<file path="src/rtl/cgia_shifter.sv">
// CGIA line-buffer read side: primes from the ping-pong line buffer on each HSYNC edge
// and serializes 16-bit words MSB-first into a 1 bpp pixel stream.
module cgia_shifter #(
    parameter int unsigned LINE_WORDS = 40,
    parameter int unsigned ADR_W      = 6
) (
    input  logic             clk_i,
    input  logic             reset_i,
    input  logic             hsync_i,
    input  logic             vsync_i,
    input  logic             den_i,
    input  logic             hactive_i,
    output logic             lb_sel_o,
    output logic [ADR_W-1:0] lb_adr_o,
    input  logic [15:0]      lb_dat_i,
    output logic             pixel_o,
    output logic             underrun_o
);

    typedef enum logic [2:0] {IDLE, PRIME0, PRIME1, PRIME2, READY} state_t;

    localparam logic [ADR_W-1:0] LW = ADR_W'(LINE_WORDS);

    state_t           state, state_d;
    logic [15:0]      shreg, shreg_d;
    logic [15:0]      hold, hold_d;
    logic [3:0]       bitcnt, bitcnt_d;
    logic [ADR_W-1:0] wcnt, wcnt_d;
    logic [ADR_W-1:0] adr_d;
    logic             sel_d;
    logic             pend, pend_d;
    logic             pix_d, und_d;
    logic             hsync_q;
    logic             en, hs_edge;

    assign en      = hactive_i & den_i;
    assign hs_edge = hsync_i & ~hsync_q;

    always_ff @(posedge clk_i or posedge reset_i) begin
        if (reset_i) state <= IDLE;
        else         state <= state_d;
    end

    always_comb begin
        state_d  = state;
        shreg_d  = shreg;
        hold_d   = hold;
        bitcnt_d = bitcnt;
        wcnt_d   = wcnt;
        adr_d    = lb_adr_o;
        sel_d    = lb_sel_o;
        pend_d   = pend;
        pix_d    = 1'b0;
        und_d    = (state != READY) & en;

        if (hs_edge) begin
            sel_d    = vsync_i ? 1'b0 : ~lb_sel_o;
            adr_d    = '0;
            bitcnt_d = '0;
            wcnt_d   = '0;
            pend_d   = 1'b0;
            state_d  = PRIME0;
        end else begin
            case (state)
                IDLE: ;
                PRIME0: begin
                    adr_d   = ADR_W'(1);
                    state_d = PRIME1;
                end
                PRIME1: begin
                    shreg_d = lb_dat_i;
                    adr_d   = ADR_W'(2);
                    wcnt_d  = ADR_W'(1);
                    state_d = PRIME2;
                end
                PRIME2: begin
                    hold_d  = lb_dat_i;
                    state_d = READY;
                end
                READY: begin
                    // Refill lands one cycle after the word boundary, even while the window is closed.
                    if (pend) begin
                        hold_d = lb_dat_i;
                        if (lb_adr_o < LW) adr_d = lb_adr_o + ADR_W'(1);
                        pend_d = 1'b0;
                    end
                    if (en) begin
                        pix_d    = shreg[15];
                        shreg_d  = {shreg[14:0], 1'b0};
                        bitcnt_d = bitcnt + 4'd1;
                        if (bitcnt == 4'hF) begin
                            shreg_d = (wcnt < LW) ? hold : '0;
                            if (wcnt < LW) wcnt_d = wcnt + ADR_W'(1);
                            pend_d = 1'b1;
                        end
                    end
                end
                default: state_d = IDLE;
            endcase
        end
    end

    always_ff @(posedge clk_i or posedge reset_i) begin
        if (reset_i) begin
            shreg      <= '0;
            hold       <= '0;
            bitcnt     <= '0;
            wcnt       <= '0;
            lb_adr_o   <= '0;
            lb_sel_o   <= 1'b0;
            pend       <= 1'b0;
            pixel_o    <= 1'b0;
            underrun_o <= 1'b0;
            hsync_q    <= 1'b0;
        end else begin
            shreg      <= shreg_d;
            hold       <= hold_d;
            bitcnt     <= bitcnt_d;
            wcnt       <= wcnt_d;
            lb_adr_o   <= adr_d;
            lb_sel_o   <= sel_d;
            pend       <= pend_d;
            pixel_o    <= pix_d;
            underrun_o <= und_d;
            hsync_q    <= hsync_i;
        end
    end

endmodule

</file>
<file path="config.mk">
export PLATFORM = ihp-sg13g2
export DESIGN_NAME = cgia_shifter
export DESIGN_NICKNAME = d
export VERILOG_FILES = /design/src/rtl/cgia_shifter.sv
export SDC_FILE = /design/constraint.sdc
export NUM_CORES = 1
export LEC_CHECK = 0
export BUFFER_PORTS_ARGS = -buffer_cell sg13g2_buf_2
export CORE_UTILIZATION = 64
export CTS_BUF_LIST = sg13g2_buf_8
export DETAILED_ROUTE_END_ITERATION = 6
export PLACE_DENSITY = 0.95
export SYNTH_ARGS = -nofsm -noshare
export SYNTH_HDL_FRONTEND = slang
export SYNTH_SLANG_ARGS = --single-unit
</file>
<file path="constraint.sdc">
create_clock -name clk_i -period 3.3 [get_ports clk_i]
set_input_delay 0.165 -clock clk_i [delete_from_list [all_inputs] [get_ports clk_i]]
set_output_delay 0.165 -clock clk_i [all_outputs]
set_load 0.005 [all_outputs]
</file>
* Word-level counts from Yosys, hierarchy flattened
Cells that the tools add are included.
Storage, ports and cells: flip-flop bits (word level) 56, input bits 22
Cells by class: $add $sub $neg 3, magnitude comparators 2, equal/unequal tests 14, multiplexer cells 28, bitwise logic cells 6, reductions and logical operators 13
Operators by type and width (count):
- two-way mux 16 bit | 4
- case mux 16 bit (2 select lines) | 2
- two-way mux 6 bit | 7
- inequality test 3 bit, second input constant | 6
- case mux 6 bit (3 select lines) | 1
- adder 6 x 1 -> 6 bit, second input constant | 2
- less-than comparator 6 bit, second input constant | 2
- two-way mux 4 bit | 3
- case mux 3 bit (4 select lines) | 1
- case mux 6 bit (2 select lines) | 1
- AND reduction 3 bit | 3
- two-way mux 1 bit | 8
- nonzero test 2 bit | 4
- == test 3 x 2 -> 1 bit, second input constant | 2
- adder 4 x 1 -> 4 bit, second input constant | 1
- == test 4 bit, second input constant | 1
- inequality test 2 bit, second input constant | 2
- AND reduction 4 bit | 1
- nonzero test 4 bit | 1
- AND 1 bit | 3
- == test 3 x 1 -> 1 bit, second input constant | 1
- == test 3 bit, second input constant | 1
- logical NOT 3 bit | 1
- two-way mux 3 bit | 1
- other kinds (5) | 7

* Depth between registers and ports, before layout
Gate-level depths: netlist of run 1.
depth after elaboration 6, mapped depth 7

* Least setup slack after synthesis of run 1
Ideal clock, no wire load.
path kind register -> register, start reg state[0], end reg hold[10], arrival 932 ps, data required time 3178 ps, slack 2247 ps, stages on the path, launching flop included 6, path through dfrbpq_1 inv_1 or2_1 a21oi_2 buf_8 mux2_1
On the way: word-level cells in the longest chain between the ends 3
Ends and longest elaborated chain:
- start: declaration | RTL line 24 | state_t state, state_d;
- start signal: assignment | RTL line 41 | else state <= state_d;
- == test 3 bit or == test 3 x 2 -> 1 bit (tied branches) | RTL line 64 | case (state)
- inequality test 2 bit (no source line) or nonzero test 2 bit (tied branches)
- AND reduction 3 bit (no source line)
- end signal: assignment | RTL line 117 | hold <= hold_d;
- end: declaration | RTL line 26 | logic [15:0] hold, hold_d;
Several ways; a longest one is shown, not always the timed one. A chain may end at the register's enable or synchronous reset.

* Final worst setup path of run 1
start reg state[0], end reg hold[0]
The elaborated chain is that of the path after synthesis.

==> results of run 1 <==
-- cell families after synthesis --
kind of cell | share of synthesized area [%]
AOI/OAI and AO/OA | 15.7
buffers and inverters | 4.08
and+or+nand+nor | 14.3
muxes | 6.42
DFF | 57.1
xor gates and xnor gates | 2.42
-- metrics by stage --
stage,hold WS (ns),setup WS (ns),cell area [um2],util [%]
after global placement,0.268,1.92,5100,71.0
after global routing,0.0803,1.72,5310,73.9
after CTS,0.0859,1.84,5310,73.9
after floorplan,0.197,1.95,4810,-
final,0.0923,1.83,5310,73.9
after detailed placement,0.271,1.84,5100,71.0
-- routing by layer --
layer   global-route usage [%]  wire [um]
Metal5                       0          0
Metal3                    12.3       3600
Metal4                   0.322        403
Metal2                    21.0       4240
-- flip-flops by register name (all words and copies together), names as in the netlist --
name	count
bitcnt	4
lb_sel_o	1
pixel_o	1
underrun_o	1
shreg	16
wcnt	6
pend	1
lb_adr_o	6
state	3
hold	16
hsync_q	1
-- area by class of cell --
class | instances | share of cell area, %
inverter | 5 | 0.512
sequential | 56 | 51.7
clock buffer | 9 | 4.00
timing repair buffer | 56 | 8.68
multi-input combinational | 173 | 35.2
-- report_power, final --
part	internal (W)	switching, W
clock network	0.000201	0.000151
logic	0.000158	0.000176
registers	0.00122	0.0000951
-- critical path, cell delays in order, from the launching register on --
cell             delay [ns]
sg13g2_dfrbpq_1        0.26
sg13g2_inv_1           0.15
sg13g2_or2_1           0.16
sg13g2_a21oi_2         0.08
sg13g2_buf_1           0.23
sg13g2_buf_1           0.26
sg13g2_mux2_1          0.21
-- worst paths after layout --
path	slack, ns	cells past startpoint	startpoint	end
worst min-delay path	0.09	1	hsync_i	hsync_q
worst max-delay path	1.83	6	state[0]	hold[0]
max in group asynchronous	2.17	6	reset_i	wcnt[0]
min in group asynchronous	0.22	2	reset_i	hold[6]
worst max register to register	1.83	6	state[0]	hold[0]
worst min register to register	0.29	2	shreg[11]	shreg[11]
-- layout by cell type (no fill, tap or decap), drive strengths merged --
master / synthesis / layout
a21o: 2 / 2
a21oi: 10 / 10
a221oi: 15 / 15
a22oi: 1 / 1
and2: 3 / 3
and3: 5 / 5
and4: 2 / 2
buf: 14 / 65
dfrbpq: 56 / 56
inv: 5 / 5
mux2: 17 / 17
nand2: 25 / 25
nand2b: 5 / 5
nand3: 5 / 5
nand3b: 1 / 1
nand4: 5 / 5
nor2: 12 / 12
nor2b: 3 / 3
nor3: 7 / 7
nor4: 2 / 2
o21ai: 44 / 44
or2: 1 / 1
xnor2: 5 / 5
xor2: 3 / 3
==> impl_metrics.ini, run 1 <==
[timing]
rsz_0062_raised_after_global_routing = no
post-route-min-period_ns = 1.47
fanout_violations = 0
report.final.slew_viol_count = 0
post-route-period-util_pct = 44.4
fmax_mhz = 682
setup_violations = 0
fin_setup_tns_ns = 0
max-slew-margin-rel_pct = 85.3
timing_hold_violations_final = 0
timing_worst_slew_pin_value_ns = 0.370
finClkSkew_ns = 0.00260

[die]
die-height_um = 122
design.core.area_mm2 = 0.00719
boundaryPins = 31
num_tap_cells = 0
row_count = 22
floorplan.die.width_um = 122
initial_core_util_pct = 66.9
dieArea_mm2 = 0.0148

[critical_path]
criticalPathCategory = reg2reg
start_kind = flop
critPathCaptureType = flop
arr_time_crit_path_ns = 1.52
critPathMaxFanout = 8
crit_required_ns = 3.36

[final_layout]
areaGrowthSynthToFinish_pct = 10.5
final-seq-area_mm2 = 0.00274
design.final.nets = 323
final_instance_count_without_filler_cells = 299
n_fill_cell = 310
antenna_cells = 0
share_of_cells_above_drive_strength_1_pct = 15.1
multiInputGateArea_mm2 = 0.00187

[clock_tree]
cts-root-buf = sg13g2_buf_8
htree_num_levels = 3
worst_skew_pair.late_latency_ns = 0.17
max-clock-path-buffers = 2
post_cts.resized_instances = 0
cts_hold_buf = 0
clock_sinks = 56
cts-buffers-inserted = 9
path_clk_slew_ns = 0.03
tritoncts_clock_tree = built
postCtsSetupRepairBufs = 0

[synthesis]
yosys.cell_count.top_type = sg13g2_dfrbpq_1
syn-cell-area_mm2 = 0.00481
postSynth.topFlopCell = sg13g2_dfrbpq_1
post_synth_inst_count = 248
synth_cell_type_count = 32
yosys_warnings = 1
post_synth_main_area_contributors = sg13g2_dfrbpq_1, sg13g2_o21ai_1, sg13g2_mux2_1
synthesis.area_per_instance_um2 = 19.4
ys_ff_latch = 56
synth.top_cell.area_share_pct = 57.1
netlist_top_cells_count = sg13g2_dfrbpq_1, sg13g2_o21ai_1, sg13g2_nand2_1
netlist.top_cell.by_area = sg13g2_dfrbpq_1
seq_area_frac_synth_pct = 57.1
synth_nets = 270

[status]
status = finished clean

[grt]
grt_pass1_vias = 2133
globalRouteOverflowTotal = 0
grt_pass1_wl_um = 13400
grt_util_all_layers_pct = 8.13
maximum_number_of_pins_on_one_net_before_global_route_repair = 9
initial_antenna_violation_count = 0

[placement]
place_congestion = 0.475
port_buffers = 30
placedCellCount = 290
total_half_perimeter_wirelength_after_legalization_and_detailed_placement_um = 6330

[drt]
postRouteAntennaNets = 0
detailroute.via_count = 2071
finalWirelength_um = 8250
detailedRoute.firstPassIterationCount = 4
drt-initial-drc-count = 150
post_drt_via_cell_ratio = 6.93
route.detailed.wl_per_inst_um = 27.6
remaining_drcs = 0

[min_path]
hold_path.class = in2reg

[pwr]
vdd.ir_drop.worst_mv = 2.84
total_leakage_power_nw = 150
totalPowerFinal_w = 0.00200
cellPowerDensity_mw_per_mm2 = 377

[run]
timing.max_cap.violations = 0
(Power assumes the default switching activity.)
==> run 2: changes to the inputs <==
--- a/config.mk
+++ b/config.mk
@@ -6,10 +6,10 @@
 export NUM_CORES = 1
 export LEC_CHECK = 0
 export BUFFER_PORTS_ARGS = -buffer_cell sg13g2_buf_2
-export CORE_UTILIZATION = 64
+export CORE_UTILIZATION = 59
 export CTS_BUF_LIST = sg13g2_buf_8
 export DETAILED_ROUTE_END_ITERATION = 6
-export PLACE_DENSITY = 0.95
+export PLACE_DENSITY = 0.93
 export SYNTH_ARGS = -nofsm -noshare
 export SYNTH_HDL_FRONTEND = slang
 export SYNTH_SLANG_ARGS = --single-unit
==> constraint.sdc (replaced) <==
create_clock -name clk_i -period 1.4 [get_ports clk_i]
set_input_delay 0.07 -clock clk_i [delete_from_list [all_inputs] [get_ports clk_i]]
set_output_delay 0.07 -clock clk_i [all_outputs]
set_load 0.005 [all_outputs]
==> run 2 against run 1 <==
First-iteration DRC count down 14%. Setup slack worse by 1.7 ns. Total power up 140%. Combinational power up 150%. Highest routed layer unchanged. Clock power up 140%. Critical path depth unchanged. Design area up 2.0%. Critical endpoint is now shreg[7]. Count of clock-buffer cells in the layout unchanged. Largest power group unchanged.
==> impl_metrics.ini, run 2 (synthesized netlist as in run 1, its figures left out) <==
[die]
design.core.area_mm2 = 0.00780
dieArea_mm2 = 0.0157
boundaryPins = 31
row_count = 23
die-height_um = 125
floorplan.die.width_um = 125
initial_core_util_pct = 61.6
num_tap_cells = 0

[critical_path]
criticalPathCategory = reg2reg
start_kind = flop
critPathCaptureType = flop
crit_start = state[1]
crit_required_ns = 1.44
timing.reg2reg.setup_slack_ns = 0.12
r2r-start = state[1]
arr_time_crit_path_ns = 1.32
critPathMaxFanout = 8

[status]
status = finished clean

[final_layout]
fin_util_pct = 69.4
mostFrequentLayoutCells = sg13g2_dfrbpq_1, sg13g2_o21ai_1, sg13g2_buf_2
antenna_cells = 0
layout_commonest_cell = sg13g2_dfrbpq_1
design.final.nets = 329
final_instance_count_without_filler_cells = 305
largest_registers = hold: 16 flops, shreg: 16 flops
share_of_cells_above_drive_strength_1_pct = 16.7
areaGrowthSynthToFinish_pct = 12.7

[timing]
worst_hold_slack_ns = 0.0917
post-route-period-util_pct = 91.3
rsz_0062_raised_after_global_routing = no
timing_worst_slew_pin_value_ns = 0.297
fmax_mhz = 782
report.final.slew_viol_count = 0
max-slew-margin-rel_pct = 88.1
post-route-min-period_ns = 1.28
setup_violations = 0
finClkSkew_ns = 0.00317
fin_setup_tns_ns = 0
fanout_violations = 0
timing_hold_violations_final = 0

[drt]
route.detailed.wl_per_inst_um = 27.6
remaining_drcs = 0
postRouteAntennaNets = 0
post_drt_via_cell_ratio = 6.89
detailroute.via_count = 2101
detailedRoute.firstPassIterationCount = 4
drt-initial-drc-count = 129
finalWirelength_um = 8420

[clock_tree]
htree_num_levels = 3
max-clock-path-buffers = 2
cts-buffers-inserted = 9
path_clk_slew_ns = 0.03
tritoncts_clock_tree = built
post_cts.resized_instances = 0
cts-root-buf = sg13g2_buf_8
cts_hold_buf = 1
postCtsSetupRepairBufs = 0
clock_sinks = 56
worst_skew_pair.late_latency_ns = 0.17

[pwr]
vdd.ir_drop.worst_mv = 7.58
total_leakage_power_nw = 185
cellPowerDensity_mw_per_mm2 = 878

[grt]
maximum_number_of_pins_on_one_net_before_global_route_repair = 9
initial_antenna_violation_count = 0
grt_pass1_vias = 2080
grt_util_all_layers_pct = 7.81
grt_pass1_wl_um = 13600
globalRouteOverflowTotal = 0

[run]
timing.max_cap.violations = 0

[placement]
placedCellCount = 295
port_buffers = 30
place_congestion = 0.469
total_half_perimeter_wirelength_after_legalization_and_detailed_placement_um = 6350

[min_path]
worstHoldStart = vsync_i
hold_path.class = in2reg
-- run 2: cell count changes in the layout (fill, tap and decap cells not counted), sizes merged --
cell / change
buf: +5
dlygate4sd3: +1
-- run 2: layer usage --
layer,global-route usage (%),wire length [um],vias to the layer above
Metal1,-,-,1063
Metal2,20.3,4490,947
Metal3,11.7,3560,91
Metal4,0.426,374,0
Metal5,0,0,-
-- run 2: path summary, 6_finish.rpt --
kind,end,cells after the start
min in group asynchronous,bitcnt[3],2
max,shreg[7],6
min reg2reg,pixel_o,2
max reg2reg,shreg[7],6
max in group asynchronous,shreg[9],4
min,lb_sel_o,3
-- run 2: stage by stage --
step                      setup slack, ns  cell area, um2  power [W]
after floorplan                     0.141            4810    0.00367
after global routing               0.0124            5420    0.00497
after CTS                           0.143            5420    0.00476
after detailed placement            0.161            5190    0.00392
final                               0.122            5420    0.00476
after global placement              0.251            5190    0.00385
-- run 2: final cells by class --
cell class | count | area [um2]
multi-input combinational | 173 | 1870
inverter | 5 | 27.2
sequential | 56 | 2740
clock buffer | 9 | 212
fill | 345 | 2390
timing repair buffer | 62 | 568
-- run 2: critical path: stages, from the launching register on --
cell,delay [ns]
sg13g2_dfrbpq_1,0.21
sg13g2_nand2b_2,0.15
sg13g2_o21ai_1,0.15
sg13g2_and3_1,0.28
sg13g2_buf_2,0.18
sg13g2_o21ai_1,0.07
sg13g2_o21ai_1,0.10
-- run 2: power by group --
group | internal (W) | switching, W
combinational | 0.000385 | 0.000438
clock | 0.000473 | 0.000361
sequential | 0.00288 | 0.000218
total | 0.00374 | 0.00102
